[config.mk]
export PLATFORM = ihp-sg13g2
export DESIGN_NAME = accumulator_loader
export DESIGN_NICKNAME = d
export VERILOG_FILES = /design/src/rtl/accumulator_loader.sv
export SDC_FILE = /design/constraint.sdc
export NUM_CORES = 1
export LEC_CHECK = 0
export BUFFER_PORTS_ARGS = -buffer_cell sg13g2_buf_4
export CORE_ASPECT_RATIO = 1.75
export CORE_MARGIN = 22
export CORE_UTILIZATION = 35
export DETAILED_ROUTE_END_ITERATION = 10
export GPL_TIMING_DRIVEN = 0
export SLEW_MARGIN = 20
export SYNTH_ARGS = -nofsm -noshare
export SYNTH_HDL_FRONTEND = slang
export SYNTH_SLANG_ARGS = --single-unit
[constraint.sdc]
create_clock -name clk -period 3 [get_ports clk]
set_clock_uncertainty 0.1 [all_clocks]
set_input_delay 0 -clock clk [delete_from_list [all_inputs] [get_ports clk]]
set_output_delay 0 -clock clk [all_outputs]
set_load 0.02 [all_outputs]
[src/rtl/accumulator_loader.sv]
// Feeds host operands through a small FIFO onto the accumulator memory load bus,
// counts delivered operands and checks that the memory raises full on time.
module accumulator_loader #(
  parameter int unsigned NUM_VALUES   = 1024,
  parameter int unsigned FIFO_DEPTH   = 8,
  parameter int unsigned FULL_TIMEOUT = 16
) (
  input  logic        clk,
  input  logic        reset,
  input  logic        start,
  input  logic [31:0] in_data,
  input  logic        in_valid,
  output logic        in_ready,
  output logic [31:0] load,
  input  logic        full,
  output logic [10:0] loaded_count,
  output logic [10:0] dropped_count,
  output logic        busy,
  output logic        done,
  output logic        error
);

  localparam int unsigned DW   = 32;
  localparam int unsigned CW   = 11;
  localparam int unsigned AW   = $clog2(FIFO_DEPTH);
  localparam int unsigned CNTW = AW + 1;
  localparam int unsigned TW   = $clog2(FULL_TIMEOUT + 1);

  typedef enum logic [1:0] {
    IDLE,
    LOAD,
    WAIT_FULL,
    DONE_S
  } state_t;

  state_t            state;
  logic [DW-1:0]     mem [FIFO_DEPTH];
  logic [AW-1:0]     wr_ptr;
  logic [AW-1:0]     rd_ptr;
  logic [CNTW-1:0]   fifo_count;
  logic [TW-1:0]     timeout_cnt;
  logic              xfer;
  logic              push;
  logic              pop;

  // Ready depends only on registered state, so a pop in the same cycle never raises it.
  assign in_ready = (fifo_count < CNTW'(FIFO_DEPTH)) && (state != DONE_S) && !error;
  assign xfer     = in_valid && in_ready;
  // A zero operand would be indistinguishable from an idle load cycle, so it is dropped.
  assign push     = xfer && (in_data != '0);
  assign pop      = (state == LOAD) && !full && (fifo_count != '0) &&
                    (loaded_count < CW'(NUM_VALUES));

  // FIFO storage
  always_ff @(posedge clk) begin
    if (push) begin
      mem[wr_ptr] <= in_data;
    end
  end

  // FIFO pointers and occupancy; reset discards any buffered operands
  always_ff @(posedge clk) begin
    if (reset) begin
      wr_ptr     <= '0;
      rd_ptr     <= '0;
      fifo_count <= '0;
    end else begin
      if (push) begin
        wr_ptr <= wr_ptr + AW'(1);
      end
      if (pop) begin
        rd_ptr <= rd_ptr + AW'(1);
      end
      case ({push, pop})
        2'b10:   fifo_count <= fifo_count + CNTW'(1);
        2'b01:   fifo_count <= fifo_count - CNTW'(1);
        default: fifo_count <= fifo_count;
      endcase
    end
  end

  // Session control with registered outputs
  always_ff @(posedge clk) begin
    if (reset) begin
      state         <= IDLE;
      load          <= '0;
      loaded_count  <= '0;
      dropped_count <= '0;
      busy          <= 1'b0;
      done          <= 1'b0;
      error         <= 1'b0;
      timeout_cnt   <= '0;
    end else begin
      load <= '0;
      if (xfer && (in_data == '0) && (dropped_count != '1)) begin
        dropped_count <= dropped_count + CW'(1);
      end
      case (state)
        IDLE, DONE_S: begin
          if (start) begin
            state         <= LOAD;
            loaded_count  <= '0;
            dropped_count <= '0;
            done          <= 1'b0;
            error         <= 1'b0;
            busy          <= 1'b1;
            timeout_cnt   <= '0;
          end
        end
        LOAD: begin
          if (full) begin
            error <= 1'b1;
            busy  <= 1'b0;
            state <= DONE_S;
          end else if (pop) begin
            load         <= mem[rd_ptr];
            loaded_count <= loaded_count + CW'(1);
            if (loaded_count == CW'(NUM_VALUES - 1)) begin
              state       <= WAIT_FULL;
              timeout_cnt <= '0;
            end
          end
        end
        WAIT_FULL: begin
          if (full) begin
            done  <= 1'b1;
            busy  <= 1'b0;
            state <= DONE_S;
          end else begin
            timeout_cnt <= timeout_cnt + TW'(1);
            if (timeout_cnt == TW'(FULL_TIMEOUT - 1)) begin
              error <= 1'b1;
              busy  <= 1'b0;
              state <= DONE_S;
            end
          end
        end
        default: state <= IDLE;
      endcase
    end
  end

endmodule

* Word-level counts from Yosys, hierarchy flattened
Memory sizes are Yosys's and may differ from the RTL's. A register that Yosys moved wholly into a read port is not among the register bits.
Cells that the tools add are included.
** Word-level totals
- Flip-flop bits (word level) :: 42
- Bits in writable memories :: 256
- Bits of input ports :: 37
- Output and inout bits :: 58
- Word-level logic and storage cells :: 102
- Memories kept :: 1
** Operators by class
- Add/subtract/negate cells :: 7
- Order comparisons :: 2
- Eq/ne operators :: 20
- Muxes and demuxes :: 34
- Bitwise operators :: 2
- Reduce and logical (&&, ||, !) cells :: 26
** Memory list
- mem :: depth 8, width 32, read ports 1, clocked after Yosys merged registers in 1, wr ports 1, RTL line 37 : logic [DW-1:0] mem [FIFO_DEPTH];
** Operator list (count)
- 2-to-1 mux 11 bit :: 6
- logical NOT 32 bit :: 1
- nonzero test 32 bit :: 1
- 2-to-1 mux 5 bit :: 5
- adder 11 x 1 -> 11 bit (second input constant) :: 2
- one-hot mux 11 bit (2 select lines) :: 1
- != test 2 bit (second input constant) :: 8
- one-hot mux 5 bit (3 select lines) :: 1
- 2-to-1 mux 2 bit :: 6
- AND reduction 4 bit :: 3
- == test 11 x 10 -> 1 bit (second input constant) :: 1
- less-than comparator 11 bit (second input constant) :: 1
- != test 11 bit (second input constant) :: 1
- 2-to-1 mux 1 bit :: 10
- logical AND 1 bit :: 9
- one-hot mux 4 bit (2 select lines) :: 1
- adder 3 x 1 -> 3 bit (second input constant) :: 2
- == test 2 bit (second input constant) :: 3
- != test 3 bit (second input constant) :: 2
- one-hot mux 1 bit (3 select lines) :: 2
- one-hot mux 2 bit (3 select lines) :: 1
- AND reduction 3 bit :: 2
- nonzero test 2 bit :: 3
- adder 5 x 1 -> 5 bit (second input constant) :: 1
- other kinds (15) :: 18

* Depth between registers and ports, before layout
Gate-level depths: netlist of the first run.
- Depth after elaboration :: 9
- Depth in mapped cells :: 8
- Gate-level depth less buffers :: 5

* Least setup slack after synthesis of the first run
OpenSTA, ideal clock, no wires.
- Kind :: register -> register
- Start point :: reg error
- End point :: mem mem[4][17]
- Data arrival time :: 1.308 ns
- Required time :: 2.778 ns
- Path slack :: 1.470 ns
- Stages on the path, launching flop included :: 9
- Cells stage by stage :: dfrbpq_1 > nor2_2 > and3_1 > buf_4 > o21ai_1 > buf_8 > nor4_2 > buf_8 > mux2_1
** Between the ends
- Longest elaborated chain between the ends :: 6
** Ends and longest elaborated chain
- from (decl) :: RTL line 20 : output logic error
- from (signal assigned) :: RTL line 91 : error <= 1'b0;
- from (signal assigned) :: RTL line 105 : error <= 1'b0;
- from (signal assigned) :: RTL line 112 : error <= 1'b1;
- logical NOT 1 bit :: RTL line 47 : assign in_ready = (fifo_count < CNTW'(FIFO_DEPTH)) && (state != DONE_S) && !error;
- logical AND 1 bit :: RTL line 47
- logical AND 1 bit :: RTL line 48 : assign xfer = in_valid && in_ready;
- logical AND 1 bit :: RTL line 50 : assign push = xfer && (in_data != '0);
- 2-to-1 mux 1 bit :: RTL line 56 : if (push) begin
- 2-to-1 mux 1 bit (not written as such) :: RTL line 57 : mem[wr_ptr] <= in_data;
- to (decl) :: RTL line 37
No other way between the ends.

* Worst setup path after layout of the first run
- Start point :: in in_data[26]
- End point :: mem mem[7][18]
** Between the ends
- Longest elaborated chain between the ends :: 4
** Ends and longest elaborated chain
- from (decl) :: RTL line 11 : input logic [31:0] in_data,
- nonzero test 32 bit :: RTL line 50
- logical AND 1 bit :: RTL line 50
- 2-to-1 mux 1 bit :: RTL line 56
- 2-to-1 mux 1 bit (not written as such) :: RTL line 57
No other way between the ends.

==> metrics.md, run 1 <==
| Metric | Value |
|---|---|
| Tap Cells | 0 |
| R2R cell count | 10 |
| Htree depth | 3 |
| Initial core utilization | 35.2% |
| Most area-consuming cells after synthesis | dfrbpq_1 (57%), mux2_1 (17%), mux4_1 (8.6%) |
| Critical path launch point type | input pin |
| Full die area | 109000 um^2 |
| Slew @ Worst Pin | 0.602 ns |
| Post-CTS Setup Bufs | 0 |
| Clock Sinks | 330 |
| Most instantiated cells after synthesis | dfrbpq_1 (330), mux2_1 (259), nor2_1 (66) |
| Clock-pin slew on the worst setup and hold paths | 0.02 ns |
| Via count of the first global-routing pass | 10700 |
| Mapped Cells | 1119 |
| FF+latch count, synth | 330 |
| FF-to-FF setup slack | 0.64 ns |
| Synth warnings | 1 |
| Longest Clk Path Bufs | 3 |
| Vias per std cell | 5.86 |
| Critical Path RT | 3.06 ns |
| Crit path kind | in2reg |
| Main synth FF type | dfrbpq_1 |
| Top delay family on crit path | buffers and inverters |
| Wirelength, routed | 57400 um |
| Crit path cell chain | dlygate4sd3_1 > buf_16 > buf_1 > nor4_1 > nand4_1 > o21ai_1 > buf_8 > buf_1 > nor3_2 > buf_8 > buf_1 > mux2_1 |
| Post-DRT Antenna Nets | 0 |
| Place WS | 0.299 ns |
| Total grt overflow | 0 |
| Post-layout min period | 2.81 ns |
| Max incr delay on CP | 0.47 ns |
| Fin Setup TNS | 0 ns |
| Largest net degree at the start of global routing | 9 |
| Final #Nets | 1727 |
| Antenna cells | 0 |
| Cell with the most instances after synthesis | dfrbpq_1 |
| CP Depth | 12 |
| Simple-Gate Fraction of Synth Area | 7.53% |
| First-pass GRT wire length | 85200 um |
| CTS root buffer | buf_16 |
| Hold depth | 3 |
| Final setup vio count | 0 |
| Final core utilization | 44.1% |
| Netlist Area Pre-Place | 28300 um^2 |
| Crit path DAT | 2.87 ns |
| Die X | 259 um |
| Drc violations | 0 |
| Gpl congestion | 0.481 |
| DR pass1 iterations | 4 |
| Seq/Total Area, Yosys | 57.1% |
| Worst VDD drop | 5380 uV |
| Vias | 9930 |
| Hold Crit Class | in2reg |
| Syn-to-layout area delta | 25.3% |
| Leak Pwr | 3060 nW |
| Critical path endpoint category | flop |
| Xor and xnor fraction of the mapped netlist area | 0.410% |
| PortBufs | 60 |
| # resized after CTS | 0 |
| Largest family of logic cells by synthesized area | multiplexers |
| Layout cell share with drive strength beyond 1 | 11.7% |
| Slew margin rel. | 76.0% |
| Total global-route track usage | 7.04% |
| Post-synthesis mux area share | 25.4% |
| RSZ-0062 raised after global routing | no |
| Status | complete, no violations |
| Final number of hold-violating endpoints | 0 |
| Row cnt | 99 |
| WL per Instance | 33.8 um |
| PD cells | 359 nW/um^2 |
| Fin Hold WS | 0.207 ns |
| Cts hold-fix bufs | 36 |
| Total CTS buffers | 51 |
| Highest clock rate | 356 MHz |
| CP max-delay cell | nor4_1 |
| Syn avg cell area | 25.3 um^2 |
| Top cell type's share of synthesized area | 57.1% |
| Num ports | 95 |
| Crit path top cell by count | buf_1 |
| Distinct cells, synth | 38 |
| Skew-Pair Late Insertion Delay | 0.28 ns |
| Core Region | 80300 um^2 |
| Slew Viols, Final | 0 |
| Max cap viols | 0 |
| CTS tree | done |
| Post-route clock period utilization | 93.6% |
| Post-synth top area cell | dfrbpq_1 |
| Max-fanout violation count | 0 |
| DP HPWL | 45200 um |
| CP Buf/Inv Count | 7 |
| Initial DRC Count | 615 |
| Initial antenna violation count | 0 |
| Die height | 420 um |
| Post-synthesis compound-gate area fraction | 3.32% |
| Crit path max fanout | 8 |
| Final worst setup slack | 0.192 ns |
==> where the power goes <==
part / switching (W) / total, W / internal [W]
registers: 0.000257 / 0.00724 / 0.00698
logic: 0.000480 / 0.00129 / 0.000808
clock network: 0.00138 / 0.00419 / 0.00281
==> per-layer routing <==
metal / track usage, % / wire (um) / vias up
Metal3: 9.36 / 21400 / 147
Metal1: - / - / 5183
Metal5: 0 / 64 / -
Metal2: 19.6 / 34300 / 4595
Metal4: 0.240 / 1610 / 5
==> stage by stage <==
stage	std cells	instance area, um^2	power (W)
after floorplan	1448	30700	0.00819
after global placement	1508	31600	0.00844
after detailed placement	1601	32200	0.00853
after CTS	1695	35400	0.0128
after global routing	1695	35400	0.0131
final	1695	35400	0.0127
==> cells in the final DEF (no fill, tap or decap), drive strengths merged <==
cell,instances
or2,5
xor2,2
tiehi,330
xnor2,6
and2,16
dlygate4sd3,36
nor4,16
and4,4
nand4,15
nor2b,37
nor3,8
nor2,67
mux4,64
and3,4
or3,7
nand2b,4
a22oi,2
nand3b,7
a21o,6
o21ai,25
a21oi,64
nand2,21
inv,14
nand3,20
dfrbpq,330
buf,322
mux2,261
a221oi,2
==> sequential cells by signal, summed over array words and instances (netlist names) <==
| register | flops |
|---|---|
| mem | 256 |
| load | 32 |
| dropped_count | 11 |
| loaded_count | 11 |
| timeout_cnt | 5 |
| fifo_count | 4 |
| rd_ptr | 3 |
| wr_ptr | 3 |
| state | 2 |
| busy | 1 |
| done | 1 |
| error | 1 |
==> cell families (layout without fill, tap and decap cells) <==
family | count (synthesis) | after routing
other | 1 | 330
buffers and inverters | 125 | 372
and+or+nand+nor | 231 | 231
AOI/OAI and AO/OA | 99 | 99
DFF | 330 | 330
muxes | 325 | 325
xor gates and xnor gates | 8 | 8
==> final cells by class <==
cell class | instances | area, um^2
Clock buffer | 58 | 2630
Fill cell | 4558 | 44800
Tie cell | 330 | 2400
Inverter | 14 | 85.3
Sequential cell | 330 | 16200
Buffer | 111 | 1670
Timing Repair Buffer | 189 | 2130
Multi-Input combinational cell | 663 | 10400
==> worst register-to-register path, stage by stage, from the launching register on <==
cell and delay [ns]:
dfrbpq_1 0.18, buf_1 0.09, buf_1 0.15, nand2b_1 0.17, nor3_1 0.13, buf_2 0.11, buf_1 0.21, nand2_1 0.40
buf_1 0.21, buf_1 0.25, nor2_1 0.19
==> final timing paths <==
kind / from / endpoint
max: in_data[26] / mem[7][18]$_DFFE_PP_
min: in_data[20] / mem[7][20]$_DFFE_PP_
max reg2reg: state[0]$_SDFFE_PP0P_ / load[27]$_SDFF_PP0_
min reg2reg: mem[3][20]$_DFFE_PP_ / mem[3][20]$_DFFE_PP_
(Power assumes the default switching activity.)
==> run 2: changes to the inputs <==
ABC_AREA = 1   (was not set)
CORE_UTILIZATION = 55   (was 35)
PLACE_DENSITY = 0.76   (was not set)
==> run 2 against run 1 <==
Effect of this change: hold slack got worse by 0.026 ns; utilization is 28 points higher; combinational power increased by 21%; critical path depth rose by 4; critical endpoint is now load[12]$_SDFF_PP0_; critical path type is now reg2reg.
==> metrics.md, run 2 <==
| Metric | Value |
|---|---|
| Die X | 212 um (-18%) |
| Most area-consuming cells after synthesis | dfrbpq_1 (59%), o21ai_1 (8.9%), nand2_1 (8.0%) |
| CP Buf/Inv Count | 11 (+4) |
| Via count of the first global-routing pass | 13500 (+26%) |
| Final number of hold-violating endpoints | 0 (unchanged) |
| Htree depth | 3 (unchanged) |
| Metal3 WL | 27500 um (+28%) |
| Final setup vio count | 0 (unchanged) |
| Max cap viols | 0 (unchanged) |
| First-pass GRT wire length | 107000 um (+25%) |
| Most instantiated cells after synthesis | dfrbpq_1 (330), nand2_1 (299), o21ai_1 (267) |
| Max-fanout violation count | 0 (unchanged) |
| Gpl congestion | 0.512 (+6.5%) |
| Post-layout min period | 2.69 ns (-0.121 ns) |
| Total power | 0.0131 W (+3.1%) |
| Largest net degree at the start of global routing | 9 (unchanged) |
| Total CTS buffers | 51 (unchanged) |
| Xor and xnor fraction of the mapped netlist area | 0.213% (-0.20 points) |
| Syn-to-layout area delta | 28.6% |
| Slew margin rel. | 82.0% (+6.0 points) |
| Critical path launch point type | flop |
| Distinct cells, synth | 32 (-16%) |
| Slew Viols, Final | 0 (unchanged) |
| Layout cell share with drive strength beyond 1 | 10.8% (-0.97 points) |
| Max incr delay on CP | 0.31 ns (-0.16 ns) |
| Clock-pin slew on the worst setup and hold paths | 0.02 ns (about the same) |
| RSZ-0062 raised after global routing | no |
| Largest register FFs | 256 (unchanged) |
| Post-synth top area cell | dfrbpq_1 |
| Leak Pwr | 1100 nW (-64%) |
| CP max-delay cell | nor3_2 |
| Crit path cell chain | inv_2 > nor2_2 > buf_8 > buf_1 > inv_4 > nor2_2 > inv_2 > nor3_2 > inv_2 > nor2_1 > buf_2 > buf_1 > inv_4 > buf_4 > buf_1 > a221oi_1 |
| Post-synthesis compound-gate area fraction | 14.5% (+11 points) |
| Final #Nets | 2261 (+31%) |
| Longest Clk Path Bufs | 3 (unchanged) |
| WL Metal4 | 10500 um (+560%) |
| Initial antenna violation count | 0 (unchanged) |
| PortBufs | 94 (+57%) |
| CTS tree | done |
| Critical path endpoint category | flop |
| Simple-Gate Fraction of Synth Area | 18.9% (+11 points) |
| Antenna cells | 0 (unchanged) |
| Clock Sinks | 330 (unchanged) |
| Largest register by flop count | mem |
| FF+latch count, synth | 330 (unchanged) |
| Die height | 338 um (-19%) |
| Initial core utilization | 55.7% (+20 points) |
| Largest family of logic cells by synthesized area | simple AND/OR/NAND/NOR gates |
| Critical Path RT | 3.00 ns (-0.06 ns) |
| Crit path DAT | 2.69 ns (-0.18 ns) |
| WL per Instance | 33.1 um (-2.2%) |
| Main synth FF type | dfrbpq_1 |
| Fin Setup TNS | 0 ns (unchanged) |
| Status | complete, no violations |
| Highest clock rate | 372 MHz (+4.5%) |
| Netlist Area Pre-Place | 27200 um^2 (-3.7%) |
| Worst VDD drop | 8140 uV (+51%) |
| Tap Cells | 0 (unchanged) |
| Synth warnings | 1 (unchanged) |
| Initial DRC Count | 1191 (+94%) |
| Drc violations | 0 (unchanged) |
| Row cnt | 77 (-22%) |
| CTS root buffer | buf_16 |
| DRT Metal2 WL | 35200 um (+2.8%) |
| Mapped Cells | 1600 (+43%) |
| Cell with the most instances after synthesis | dfrbpq_1 |
| DR pass1 iterations | 5 (+1) |
| Syn avg cell area | 17.0 um^2 (-33%) |
| Post-synthesis mux area share | 1.60% (-24 points) |
| Seq/Total Area, Yosys | 59.4% (+2.2 points) |
| PD cells | 374 nW/um^2 (+4.3%) |
| Vias per std cell | 6.20 (+5.9%) |
| Skew-Pair Late Insertion Delay | 0.27 ns (about the same) |
| Wirelength, routed | 73800 um (+29%) |
| Most frequent cells in the layout | dfrbpq_1 (330), tiehi (330), nand2_1 (299) |
| Full die area | 71800 um^2 (-34%) |
| Largest regs | mem: 256 flops, load: 32 flops |
| Top delay family on crit path | buffers and inverters |
| Total global-route track usage | 13.7% (+6.7 points) |
| Core Region | 48900 um^2 (-39%) |
| Top cell type's share of synthesized area | 59.4% (+2.2 points) |
| Crit path max fanout | 8 (unchanged) |
| Crit path kind | reg2reg |
| Post-route clock period utilization | 89.6% (-4.0 points) |
| Slew @ Worst Pin | 0.452 ns (-0.150 ns) |
| Vias | 13800 (+39%) |
| Total grt overflow | 0 (unchanged) |
| Post-DRT Antenna Nets | 0 (unchanged) |
| Hold Crit Class | in2reg |
| Num ports | 95 (unchanged) |
| DP HPWL | 55800 um (+23%) |
## run 2: changes by cell type after synthesis, moves of 29 or more
| cell | delta |
|---|---|
| nand2_1 | +278 |
| o21ai_1 | +242 |
| mux2_1 | -235 |
| nand2b_1 | +67 |
| inv_1 | +65 |
| mux4_1 | -64 |
| nand3_1 | +57 |
| buf_1 | +32 |
| nor2b_1 | -32 |
| a21oi_1 | +29 |
## run 2: per-stage QoR
step	instances	utilization [%]	instance area (um^2)	setup slack (ns)	hold WS [ns]
detailed placement	2133	65.0	31800	0.329	0.0732
finish	2229	71.6	35000	0.313	0.181
global placement	2023	63.4	31000	1.06	0.0749
floorplan	1929	-	29600	1.50	-0.000609
global route	2229	71.6	35000	0.168	0.155
CTS	2229	71.6	35000	0.290	0.142
## run 2: path summary, 6_finish.rpt
check,from,to,cells past startpoint,slack [ns]
min reg2reg,mem[5][20]$_DFFE_PP_,mem[5][20]$_DFFE_PP_,2,0.18
max reg2reg,state[0]$_SDFFE_PP0P_,load[12]$_SDFF_PP0_,16,0.31
min,in_data[6],mem[0][6]$_DFFE_PP_,4,0.18
max,state[0]$_SDFFE_PP0P_,load[12]$_SDFF_PP0_,16,0.31
## run 2: worst reg2reg max path, delay by kind of cell (launching register included)
family / cells / stage delay, ns
buf+inv: 11 / 1.47
flops: 1 / 0.20
compound gates: 1 / 0.22
simple gates: 4 / 0.53
## run 2: kinds of logic after synthesis
| family | count (synthesis) |
|---|---|
| AO/OA/AOI/OAI | 414 |
| XOR/XNOR | 4 |
| buffers and inverters | 202 |
| flip-flops | 330 |
| multiplexers | 24 |
| other | 1 |
| AND/OR/NAND/NOR | 625 |
## run 2: repair_timing
item / in CTS / in global routing
setup buffers: 0 / 0
gates resized for setup: 0 / 0
hold buffers: 38 / 0
hold endpoints to repair: 238 / 0
## run 2: cell type report
cell class | instances | area, um^2
flip-flops and latches | 330 | 16200
fillers | 2239 | 13900
multi-input cells | 1067 | 9610
repair buffers | 242 | 2780
clock buffers | 58 | 2630
tie cells | 330 | 2400
plain buffers | 106 | 853
inverters | 96 | 591
## run 2: per-layer routing
metal | vias up | part of all wire (%) | track usage (%)
Metal1 | 6570 | - | -
Metal2 | 6322 | 48 | 34.9
Metal3 | 881 | 37 | 18.1
Metal4 | 51 | 14 | 4.12
Metal5 | - | 0.66 | 0.160
## run 2: where the power goes
group	switching (W)	internal [W]	total (W)
sequential	0.000281	0.00711	0.00739
combinational	0.000920	0.000637	0.00156
clock	0.00135	0.00281	0.00416
total	0.00256	0.0106	0.0131
